--- config.mk ---
export PLATFORM = asap7
export DESIGN_NAME = dualedge_pipe
export DESIGN_NICKNAME = d
export VERILOG_FILES = /design/src/rtl/dualedge_pkg.sv /design/src/rtl/dualedge_ff.sv /design/src/rtl/dualedge_pipe.sv
export SDC_FILE = /design/constraint.sdc
export NUM_CORES = 1
export LEC_CHECK = 0
export BUFFER_PORTS_ARGS = -buffer_cell BUFx2_ASAP7_75t_R
export CAP_MARGIN = 20
export CELL_PAD_IN_SITES_DETAIL_PLACEMENT = 1
export CELL_PAD_IN_SITES_GLOBAL_PLACEMENT = 2
export CORE_MARGIN = 1.2
export CORE_UTILIZATION = 41
export CORNER = TC
export CTS_CLUSTER_DIAMETER = 20
export DETAILED_ROUTE_END_ITERATION = 8
export GPL_TIMING_DRIVEN = 0
export PLACE_DENSITY_LB_ADDON = 0.1
export SYNTH_ARGS = -nofsm -noshare
export SYNTH_HDL_FRONTEND = slang
export SYNTH_SLANG_ARGS = --single-unit
--- constraint.sdc ---
# times in ps, capacitances in fF
create_clock -name clk -period 181 [get_ports clk]
set_input_delay 36.2 -clock clk [delete_from_list [all_inputs] [get_ports clk]]
set_output_delay 36.2 -clock clk [all_outputs]
set_load 2 [all_outputs]
--- src/rtl/dualedge_pkg.sv ---
// Shared mode encodings and edge-enable decode for the dual-edge pipeline.
package dualedge_pkg;

    typedef enum logic [1:0] {
        MODE_HOLD = 2'b00,
        MODE_POS  = 2'b01,
        MODE_NEG  = 2'b10,
        MODE_BOTH = 2'b11
    } mode_e;

    function automatic logic mode_pos_en(input logic [1:0] m);
        return (m == MODE_POS) || (m == MODE_BOTH);
    endfunction

    function automatic logic mode_neg_en(input logic [1:0] m);
        return (m == MODE_NEG) || (m == MODE_BOTH);
    endfunction

endpackage

--- src/rtl/dualedge_ff.sv ---
// Dual-edge register: a rising bank and a falling bank whose XOR is the stored value,
// so each edge updates only its own bank without touching the clock.
module dualedge_ff #(
    parameter int unsigned WIDTH = 8
) (
    input  logic             clk,
    input  logic             areset_n,
    input  logic             pos_en,
    input  logic             neg_en,
    input  logic [WIDTH-1:0] d,
    output logic [WIDTH-1:0] q
);

    logic [WIDTH-1:0] pos_q;
    logic [WIDTH-1:0] neg_q;

    // Each bank stores d XOR the other bank so that pos_q ^ neg_q == d after its edge.
    always_ff @(posedge clk or negedge areset_n) begin
        if (!areset_n) begin
            pos_q <= '0;
        end else if (pos_en) begin
            pos_q <= d ^ neg_q;
        end
    end

    always_ff @(negedge clk or negedge areset_n) begin
        if (!areset_n) begin
            neg_q <= '0;
        end else if (neg_en) begin
            neg_q <= d ^ pos_q;
        end
    end

    assign q = pos_q ^ neg_q;

endmodule

--- src/rtl/dualedge_pipe.sv ---
// Dual-edge delay line of DEPTH stages with fill tracking; optional edge counter
// enabled by the DUALEDGE_PIPE_CNT_EN macro.
module dualedge_pipe
    import dualedge_pkg::*;
#(
    parameter int unsigned WIDTH = 8,
    parameter int unsigned DEPTH = 4,
    parameter int unsigned CNT_W = 16
) (
    input  logic             clk,
    input  logic             areset_n,
    input  logic [1:0]       mode,
    input  logic [WIDTH-1:0] d,
    output logic [WIDTH-1:0] q,
    output logic             primed
`ifdef DUALEDGE_PIPE_CNT_EN
    ,
    output logic [CNT_W-1:0] edge_cnt
`endif
);

    localparam int unsigned FillW = $clog2(DEPTH + 1);

    if (WIDTH < 1 || WIDTH > 64) begin : g_bad_width
        $error("dualedge_pipe: WIDTH must be 1..64");
    end
    if (DEPTH < 1 || DEPTH > 16) begin : g_bad_depth
        $error("dualedge_pipe: DEPTH must be 1..16");
    end
    if (CNT_W < 1) begin : g_bad_cnt_w
        $error("dualedge_pipe: CNT_W must be at least 1");
    end

    // mode is sampled by every bank at its own edge, so a mode change only
    // affects edges after it has settled.
    logic pos_en;
    logic neg_en;

    assign pos_en = mode_pos_en(mode);
    assign neg_en = mode_neg_en(mode);

    logic [WIDTH-1:0] stage_q [DEPTH];

    for (genvar i = 0; i < DEPTH; i++) begin : g_stage
        logic [WIDTH-1:0] stage_d;

        if (i == 0) begin : g_head
            assign stage_d = d;
        end else begin : g_link
            assign stage_d = stage_q[i-1];
        end

        dualedge_ff #(
            .WIDTH (WIDTH)
        ) u_ff (
            .clk      (clk),
            .areset_n (areset_n),
            .pos_en   (pos_en),
            .neg_en   (neg_en),
            .d        (stage_d),
            .q        (stage_q[i])
        );
    end

    assign q = stage_q[DEPTH-1];

    logic [FillW-1:0] fill_q;
    logic [FillW-1:0] fill_d;
    logic             fill_full;

    assign fill_full = (fill_q == FillW'(DEPTH));

    always_comb begin
        fill_d = fill_q;
        if (!fill_full) begin
            fill_d = fill_q + FillW'(1);
        end
    end

    dualedge_ff #(
        .WIDTH (FillW)
    ) u_fill (
        .clk      (clk),
        .areset_n (areset_n),
        .pos_en   (pos_en),
        .neg_en   (neg_en),
        .d        (fill_d),
        .q        (fill_q)
    );

    // Fill count saturates, so primed stays high until the next reset.
    assign primed = fill_full;

`ifdef DUALEDGE_PIPE_CNT_EN
    logic [CNT_W-1:0] cnt_q;
    logic [CNT_W-1:0] cnt_d;

    assign cnt_d = cnt_q + CNT_W'(1);

    dualedge_ff #(
        .WIDTH (CNT_W)
    ) u_cnt (
        .clk      (clk),
        .areset_n (areset_n),
        .pos_en   (pos_en),
        .neg_en   (neg_en),
        .d        (cnt_d),
        .q        (cnt_q)
    );

    assign edge_cnt = cnt_q;
`endif

endmodule

Word-level counts from Yosys, hierarchy flattened

Cells that the tools add are included.

Multiplexer cells: 1
Reduce and logical (&&, ||, !) cells: 2
$add $sub $neg: 1
Order comparisons: 0
Shift-type cells: 0
$mul: 0
Bitwise logic cells: 15
Equality and inequality tests: 4
Div/mod/pow operators: 0

Operators by type and width:

| kind                                                 | count |
|---|---|
| bitwise XOR 8 bit                                    | 12 |
| bitwise XOR 3 bit                                    | 3 |
| equality test 2 bit (second input constant)          | 2 |
| adder 3 x 1 -> 3 bit (second input constant)         | 1 |
| equality test 3 bit (second input constant)          | 1 |
| two-way mux 3 bit                                    | 1 |
| equality test 2 x 1 -> 1 bit (second input constant) | 1 |
| logical OR 1 bit                                     | 2 |

Output and inout port bits: 9
ROM bits: 0
Word-level logic and storage cells: 33
RAM bits: 0
Bits in latches: 0
Register bits: 70
Input bits: 12
Memories kept: 0

Logic depth before layout (Yosys ltp)

Gate-level depths: netlist of the first run.

Depth in word-level cells: 4
Gate-level depth with buffers: 4
Mapped depth without buffers: 3

Modules after synthesis

From an unflattened synthesis of the first run, not the netlist that was laid out.

Cells, all modules: 348
Area total of the unflattened synthesis: 60.536 um^2

By module, submodules not included:

| module                            | times used | area each (um^2) | cells each | sequential area each (um^2) |
|---|---|---|---|---|
| dualedge_ff (g_stage[0].u_ff ...) | 4          | 13.676           | 78         | 6.065 |
| dualedge_ff (u_fill)              | 1          | 5.030            | 29         | 2.274 |
| dualedge_pipe                     | 1          | 0.802            | 7          | 0.000 |

==> results.sh, run 1 <==
export IMPL_r2r_slack_ps=-122
export IMPL_p_comb_share_pct=61.0
export IMPL_seq_area_frac_synth_pct=46.0
export IMPL_grt_total_usage_pct=6.22
export IMPL_syn_area_sq_um=57.7
export IMPL_syn2layout_area_growth_pct=34.5
export IMPL_dr_pass1_iters=3
export IMPL_viasPerCell=5.59
export IMPL_final_cell_mix="95 x BUFx3, 70 x DFFASRHQNx1, 70 x TIEHIx1"
export IMPL_diodes=0
export IMPL_synth_seq_cells=70
export IMPL_power_uw=3630
export IMPL_seqPwrFrac_pct=25.8
export IMPL_setup_viol=79
export IMPL_slew_headroom_pct=79.2
export IMPL_port_buffer_count=20
export IMPL_p_sw_uw=1080
export IMPL_synth_comb_area_leader="XOR/XNOR gates"
export IMPL_end_kind="primary output"
export IMPL_grt_max_degree=71
export IMPL_synth_avg_cell_area_sq_um=0.175
export IMPL_cts_buffers=9
export IMPL_clkPwrFrac_pct=13.2
export IMPL_setup_ws_ps=-180
export IMPL_ant_nets=0
export IMPL_nets=569
export IMPL_power_density_nw_per_um2=46700
export IMPL_io_pins=21
export IMPL_synthSimpleGateAreaFrac_pct=10.5
export IMPL_die_h_microns=14.3
export IMPL_drive_above_1_share_pct=52.7
export IMPL_avgRoutedWirePerCell_microns=1.57
export IMPL_leakagePower_uw=0.0540
export IMPL_first_global_vias=3617
export IMPL_max_vdd_ir_drop_v=0.0155
export IMPL_synth_warnings=1
export IMPL_crit_type="reg -> out"
export IMPL_status="finished, violations left"
export IMPL_drv_slew=0
export IMPL_place_area_sq_um=64.7
export IMPL_synthAdderAreaFrac_pct=0
export IMPL_design_area_sq_um=77.6
export IMPL_nFillCells=970
export IMPL_drcViolationCount=0
export IMPL_worst_path_max_fanout=2
export IMPL_crit_path_start_kind="flop"
export IMPL_drtIter0Drc=42
export IMPL_maxCapViolCount=0
export IMPL_vias=3621
export IMPL_violations="negative setup slack"
export IMPL_mostFrequentLayoutCell="BUFx3"
export IMPL_yosysUniqueCellTypes=19
export IMPL_gp_congestion=0.517
export IMPL_gr_total_overflow=0
export IMPL_clkLatencyLatePin_ps=78
export IMPL_cts_tree="built"
export IMPL_swShare_pct=29.8
export IMPL_synth_compound_area_share_pct=11.7
export IMPL_row_count=43
export IMPL_fin_hold_ws_ps=18.3
export IMPL_cts_clk_slew_worst_paths_ps=25
export IMPL_die_w_microns=14.3
export IMPL_dieArea_sq_um=203
export IMPL_tightestPinTransition_ps=66.6
export IMPL_skew_ps=18.5
export IMPL_h_tree_depth=3
export IMPL_grt_pass1_wl_microns=1640
export IMPL_hp_class="in -> reg"
export IMPL_worstPathRequired_ps=145
export IMPL_crit_arrival_ps=325
export IMPL_dpl_hpwl_microns=652
export IMPL_floorplan_initialDensity_pct=42.2
export IMPL_clock_sinks=70
export IMPL_clock_path_buffers=2
export IMPL_rsz0062_at_grt="true"
export IMPL_cellInternalPower_uw=2540
export IMPL_coreArea_sq_um=137
export IMPL_wl_microns=1020
export IMPL_cts_root_buf="BUFx4"
export IMPL_synth_xor_area_share_pct=29.3
export IMPL_syn_inst=329
export IMPL_final_hold_viol_count=0
power groups by stage:
| stage | clock network (uW) | registers (uW) | logic (uW) |
|---|---|---|---|
| after floorplan | 45.2 | 1020 | 1490 |
| after global placement | 45.2 | 1050 | 1620 |
| after detailed placement | 45.2 | 1060 | 1630 |
| after CTS | 487 | 936 | 2070 |
| after global routing | 510 | 950 | 2300 |
| final | 479 | 934 | 2210 |
area by class of cell:
cell class	count	area (sq um)	area share, %
Timing Repair Buffer	114	10.7	13.8
Tap cell	86	2.51	3.23
Multi-Input combinational cell	240	29.7	38.2
Inverter	3	0.131	0.169
Buffer	14	1.31	1.69
Tie cell	70	3.06	3.95
Sequential cell	70	26.5	34.2
Clock inverter	37	1.65	2.12
Clock buffer	14	2.01	2.59
per-layer routing:
layer  track usage [%]  wire, microns  vias to the layer above
M7                   0              0                        -
M6                   0              0                        0
M5                2.48             26                        0
M4                1.56             42                       19
M3                13.4            535                       81
M2                12.7            413                     2098
M1                   -              -                     1423
final timing paths:
check                                start                       end  cells after the start
max                        u_fill.neg_q[2]                    primed                      4
min                                   d[6]  g_stage[0].u_ff.pos_q[6]                      3
max reg2reg                u_fill.neg_q[0]           u_fill.pos_q[2]                      4
min reg2reg                u_fill.pos_q[2]           u_fill.pos_q[2]                      1
max in group asynchronous         areset_n           u_fill.neg_q[0]                      3
min in group asynchronous         areset_n  g_stage[3].u_ff.pos_q[5]                      3
cell families (layout without fill, tap and decap cells):
logic type | count (synthesis) | count (layout)
xor gates and xnor gates | 105 | 105
DFF | 70 | 70
and+or+nand+nor | 69 | 69
AOI/OAI and AO/OA | 66 | 66
buffers and inverters | 18 | 182
other | 1 | 70
synthesized netlist by cell type (all sizes together):
master	instances	area share, %
OA21	48	8.5
XOR2	34	9.5
TIEHI	1	0.076
AND2	2	0.30
XNOR2	71	20
NOR2	16	2.4
INV	4	0.30
BUF	14	2.2
OR3	1	0.15
OA31	2	0.76
AND3	2	0.30
DFFASRHQN	70	46
NAND2	48	7.3
AO21	16	2.4
worst max-delay path, stage by stage (launching register included):
cell         delay [ps]
DFFASRHQNx1          61
XNOR2x2              40
OR3x1                27
INVx1                 9
BUFx3                18
what timing repair did:
| item | CTS | global route |
|---|---|---|
| hold endpoints to repair | 0 | 6 |
| pin swaps | 12 | 26 |
| setup buffers | 75 | 19 |
| endpoints found under the setup margin | 79 | 79 |
| hold buffers | 0 | 2 |
| resized for setup | 9 | 8 |
metrics by stage:
step	cells	utilization [%]	worst slack, ps	setup TNS [ps]
after global placement	504	47.4	-118	-9034
after global routing	648	56.8	-191	-7181
after floorplan	398	-	-104	-5898
after CTS	628	54.8	-187	-6832
final	648	56.8	-180	-6868
after detailed placement	504	47.4	-119	-9092
state kept, by name (all words and copies together) (netlist names):
name,cells
g_stage.u_ff.neg_q,32
g_stage.u_ff.pos_q,32
u_fill.neg_q,3
u_fill.pos_q,3
(Power assumes the default switching activity.)
==> inputs of run 2 (changes only) <==
- CORE_UTILIZATION: 41 -> 42
- CTS_BUF_LIST: default -> BUFx8_ASAP7_75t_R
==> run 2 against run 1 <==
Net effect:
- largest power group unchanged
- worst hold slack got worse by 3.1 ps
- die area fell by 2.0%
- design area fell by 0.32%
- combinational power rose by 3%
- clock power fell by 4.2%
- worst setup slack improved by 9.3 ps
- register-to-register slack got worse by 9 ps
- clock-buffer cell count fell by 5
- wire length fell by 0.98%
- global-route usage rose by 0.21 points
- sequential share of layout area rose by 0.11 points
- critical path type unchanged
- clock skew fell by 1.5 ps
- the run still ends with negative setup slack unresolved
==> results.sh, run 2 (synthesis results as in run 1) <==
export IMPL_vias=3637
export IMPL_p_comb_share_pct=62.1
export IMPL_clkPwrFrac_pct=12.5
export IMPL_avgRoutedWirePerCell_microns=1.56
export IMPL_port_buffer_count=20
export IMPL_clock_path_buffers=2
export IMPL_cts_hold_buffers=0
export IMPL_gr_total_overflow=0
export IMPL_skew_ps=17.1
export IMPL_ant_nets=0
export IMPL_dieArea_sq_um=199
export IMPL_setup_ws_ps=-171
export IMPL_status="finished, violations left"
export IMPL_fin_hold_ws_ps=15.2
export IMPL_cts_buffers=9
export IMPL_tns_ps=-6787
export IMPL_tightestPinTransition_ps=221
export IMPL_wl_microns=1010
export IMPL_crit_path_start_kind="flop"
export IMPL_drcViolationCount=0
export IMPL_swShare_pct=30.4
export IMPL_grt_total_usage_pct=6.43
export IMPL_worst_path_max_fanout=2
export IMPL_cp_top_family="flip-flops"
export IMPL_crit_arrival_ps=316
export IMPL_r2r_slack_ps=-131
export IMPL_rsz0062_at_grt="true"
export IMPL_post_place_cells=502
export IMPL_max_stage_delay_ps=61
export IMPL_drv_slew=0
export IMPL_final_hold_viol_count=0
export IMPL_first_global_vias=3485
export IMPL_grt_max_degree=71
export IMPL_leakagePower_uw=0.0535
export IMPL_h_tree_depth=3
export IMPL_seqPwrFrac_pct=25.5
export IMPL_violations="negative setup slack"
export IMPL_design_area_sq_um=77.3
export IMPL_die_h_microns=14.1
export IMPL_diodes=0
export IMPL_dr_pass1_iters=3
export IMPL_top_regs="g_stage.u_ff.neg_q: 32 flops, g_stage.u_ff.pos_q: 32 flops"
export IMPL_setup_viol=79
export IMPL_viasPerCell=5.64
export IMPL_worstReg2RegStart="u_fill.neg_q[1]"
export IMPL_p_sw_uw=1120
export IMPL_cts_root_buf="BUFx8"
export IMPL_cellInternalPower_uw=2560
export IMPL_hp_class="in -> async"
export IMPL_end_kind="primary output"
export IMPL_clock_sinks=70
export IMPL_grt_pass1_wl_microns=1600
export IMPL_power_density_nw_per_um2=47500
export IMPL_max_vdd_ir_drop_v=0.0128
export IMPL_mostFrequentLayoutCell="BUFx3"
export IMPL_drtIter0Drc=64
export IMPL_crit_type="reg -> out"
export IMPL_nets=568
export IMPL_dpl_hpwl_microns=642
export IMPL_final_cell_mix="98 x BUFx3, 70 x DFFASRHQNx1, 70 x TIEHIx1"
export IMPL_cts_tree="built"
export IMPL_reg2reg_to="u_fill.pos_q[0]"
export IMPL_worstPathRequired_ps=145
export IMPL_cp_num_buf_inv=2
export IMPL_io_pins=21
export IMPL_fin_util_pct=58.5
export IMPL_coreArea_sq_um=132
export IMPL_place_area_sq_um=64.7
export IMPL_drive_above_1_share_pct=53.1
export IMPL_cp_cell_sequence="XNOR2x2 > OR3x1 > INVx1 > BUFx3"
export IMPL_cts_clk_slew_worst_paths_ps=16
export IMPL_reg2reg_depth=5
export IMPL_maxCapViolCount=0
export IMPL_syn2layout_area_growth_pct=34.1
export IMPL_stdcell_count=645
export IMPL_row_count=42
export IMPL_die_w_microns=14.1
export IMPL_gp_congestion=0.526
export IMPL_floorplan_initialDensity_pct=43.6
export IMPL_clkLatencyLatePin_ps=68
export IMPL_cpMaxStageDelayCell="DFFASRHQNx1"
export IMPL_slew_headroom_pct=30.8
[run 2: cell count changes in the layout (fill, tap and decap cells not counted), sizes merged]
cell and change:
INV +5, BUF -6
[run 2: power groups by stage]
stage | Combinational [uW] | Sequential, uW | Clock (uW)
final | 2280 | 936 | 459
after global routing | 2370 | 950 | 490
after CTS | 2120 | 937 | 465
after detailed placement | 1640 | 1050 | 45.2
after global placement | 1620 | 1050 | 45.2
after floorplan | 1490 | 1020 | 45.2
[run 2: worst max path at each step]
| stage | startpoint | end | slack (ps) | cells after the start |
|---|---|---|---|---|
| floorplan | u_fill.pos_q[0] | u_fill.neg_q[2] | -104 | 3 |
| global placement | u_fill.neg_q[0] | primed | -118 | 4 |
| detailed placement | u_fill.neg_q[0] | primed | -117 | 4 |
| CTS | u_fill.neg_q[2] | primed | -171 | 4 |
| global route | u_fill.neg_q[2] | primed | -179 | 4 |
| finish | u_fill.neg_q[2] | primed | -171 | 4 |
[run 2: worst reg2reg max path, delay by kind of cell (launching register included)]
kind            cells  stage delay (ps)
flops               1               64
xor+xnor            2               63
compound gates      1               28
buf+inv             2               36
[run 2: layer usage]
metal | part of all wire, % | up-vias | wire (microns) | global-route usage (%)
M3 | 52 | 93 | 519 | 13.4
M6 | 0 | 0 | 0 | 0
M4 | 5.4 | 19 | 54 | 1.98
M1 | - | 1420 | - | -
M2 | 41 | 2105 | 408 | 13.6
M7 | 0 | - | 0 | 0
M5 | 2.5 | 0 | 25 | 2.42
[run 2: area by class of cell]
cell class / count / area (sq um)
plain buffers: 14 / 1.31
clock buffers: 9 / 1.57
clock inverters: 42 / 2.00
fillers: 949 / 54.9
inverters: 3 / 0.131
multi-input cells: 240 / 30.0
flip-flops and latches: 70 / 26.5
well taps: 84 / 2.45
tie cells: 70 / 3.06
repair buffers: 113 / 10.3
[run 2: metrics by stage]
| step | setup WS [ps] | power, uW |
|---|---|---|
| after global routing | -179 | 3810 |
| after global placement | -118 | 2710 |
| after floorplan | -104 | 2550 |
| after detailed placement | -117 | 2740 |
| final | -171 | 3680 |
| after CTS | -171 | 3520 |
[run 2: repair_timing]
item,CTS,global route
resized for setup,17,9
gates cloned,0,0
endpoints found under the hold margin,0,0
setup buffers,74,22
pin swaps,11,29
endpoints found under the setup margin,103,79
==> inputs of run 3 (changes only) <==
- ABC_AREA: default -> 0
- CORE_ASPECT_RATIO: default -> 0.8
==> run 3 against run 2 <==
Net effect:
- the run still ends with negative setup slack unresolved
- worst hold slack lost 6.6 ps
- clock power grew 1%
- design area is 0.13% higher
- final cell count fell by 0.93%
- clock-buffer cell count increased by 1
- core utilization decreased by 0.47 points
- non-clock buffer count is 2 higher
- via count is 2.4% higher
- largest power group unchanged
- first-iteration DRC count fell by 13%
- worst setup slack worse by 0.56 ps
- sequential cell count stayed put
- largest cell class unchanged
==> results.sh, run 3 (synthesis results as in run 1) <==
export IMPL_status="finished, violations left"
export IMPL_violations="negative setup slack"
export IMPL_final_hold_viol_count=0
export IMPL_cts_hold_buffers=0
export IMPL_tightestPinTransition_ps=234
export IMPL_rsz0062_at_grt="true"
export IMPL_mostFrequentLayoutCell="BUFx3"
export IMPL_end_kind="primary output"
export IMPL_cts_root_buf="BUFx8"
export IMPL_power_density_nw_per_um2=48300
export IMPL_first_global_vias=3577
export IMPL_row_count=38
export IMPL_clock_path_buffers=2
export IMPL_port_buffer_count=20
export IMPL_cpMaxStageDelayCell="DFFASRHQNx1"
export IMPL_dpl_hpwl_microns=672
export IMPL_crit_type="reg -> out"
export IMPL_viasPerCell=5.83
export IMPL_grt_total_usage_pct=6.96
export IMPL_worst_path_max_fanout=2
export IMPL_crit_path_start_kind="flop"
export IMPL_reg2reg_depth=5
export IMPL_fin_hold_ws_ps=8.59
export IMPL_drcViolationCount=0
export IMPL_drive_above_1_share_pct=52.9
export IMPL_wl_microns=1100
export IMPL_cts_buffers=9
export IMPL_final_cell_mix="98 x BUFx3, 70 x DFFASRHQNx1, 70 x TIEHIx1"
export IMPL_cts_clk_slew_worst_paths_ps=17
export IMPL_diodes=0
export IMPL_cp_cell_sequence="XNOR2x2 > OR3x1 > INVx1 > BUFx3"
export IMPL_maxCapViolCount=0
export IMPL_reg2reg_to="u_fill.pos_q[2]"
export IMPL_r2r_slack_ps=-130
export IMPL_cts_tree="built"
export IMPL_die_w_microns=15.5
export IMPL_drtIter0Drc=56
export IMPL_max_vdd_ir_drop_v=0.0123
export IMPL_clkLatencyLatePin_ps=68
export IMPL_worstReg2RegStart="u_fill.neg_q[1]"
export IMPL_leakagePower_uw=0.0540
export IMPL_h_tree_depth=3
export IMPL_nets=570
export IMPL_fin_util_pct=58.0
export IMPL_vias=3723
export IMPL_gp_congestion=0.524
export IMPL_avgRoutedWirePerCell_microns=1.72
export IMPL_die_h_microns=12.9
export IMPL_clock_sinks=70
export IMPL_io_pins=21
export IMPL_grt_pass1_wl_microns=1740
export IMPL_slew_headroom_pct=26.7
export IMPL_floorplan_initialDensity_pct=43.2
export IMPL_drv_slew=0
export IMPL_worstPathRequired_ps=145
export IMPL_ant_nets=0
export IMPL_setup_viol=79
export IMPL_grt_max_degree=71
export IMPL_hp_class="in -> async"
export IMPL_setup_ws_ps=-172
export IMPL_dr_pass1_iters=2
export IMPL_syn2layout_area_growth_pct=34.2
export IMPL_max_stage_delay_ps=60
export IMPL_gr_total_overflow=0
export IMPL_top_regs="g_stage.u_ff.neg_q: 32 flops, g_stage.u_ff.pos_q: 32 flops"
export IMPL_crit_arrival_ps=316
export IMPL_coreArea_sq_um=134
export IMPL_dieArea_sq_um=200
export IMPL_skew_ps=16.7
[run 3: final cells by class]
class	count	area, sq um
clock inverters	41	1.87
plain buffers	14	1.31
clock buffers	10	1.75
tie cells	70	3.06
multi-input cells	240	30.0
flip-flops and latches	70	26.5
repair buffers	115	10.6
inverters	3	0.131
fillers	950	56.1
well taps	76	2.22
[run 3: critical path, delay by kind of cell, from the launching register on]
kind	cells	cell delay (ps)
xor gates and xnor gates	1	40
buffers and inverters	2	29
DFF	1	60
and+or+nand+nor	1	29
[run 3: metrics by stage]
step | setup WS, ps | instances | power [uW] | cell area (sq um) | TNS (ps)
after floorplan | -104 | 398 | 2550 | 60.8 | -5898
after global placement | -118 | 494 | 2720 | 64.4 | -9076
after detailed placement | -119 | 494 | 2740 | 64.4 | -9100
after CTS | -170 | 621 | 3520 | 75.0 | -6708
after global routing | -179 | 639 | 3870 | 77.4 | -7212
final | -172 | 639 | 3740 | 77.4 | -6919
[run 3: how the worst max path moves through the flow]
stage                          startpoint         endpoint  slack [ps]  depth (start not counted)
after floorplan           u_fill.pos_q[0]  u_fill.neg_q[2]        -104                          3
after global placement    u_fill.neg_q[0]           primed        -118                          4
after detailed placement  u_fill.neg_q[0]           primed        -119                          4
after CTS                 u_fill.neg_q[1]           primed        -170                          4
after global routing      u_fill.neg_q[2]           primed        -179                          4
final                     u_fill.neg_q[2]           primed        -172                          4
[run 3: what timing repair did]
item | in CTS | in global routing
setup endpoints to repair | 107 | 79
pin swaps | 11 | 38
cloned | 0 | 0
hold endpoints to repair | 0 | 0
resized for setup | 13 | 15
setup buffers | 77 | 23
[run 3: where the power goes]
group | internal [uW] | switching (uW)
Sequential | 778 | 164
Combinational | 1600 | 733
Clock | 228 | 237
Total | 2610 | 1130
[run 3: layer usage]
layer  wire length [microns]  vias up  part of all wire (%)  GRT usage (%)
M7                         0        -                     0              0
M6                         0        0                     0              0
M5                        18        0                   1.6           1.62
M4                        58       21                   5.3           2.51
M3                       580      113                    53           14.7
M2                       445     2166                    40           15.0
M1                         -     1423                     -              -
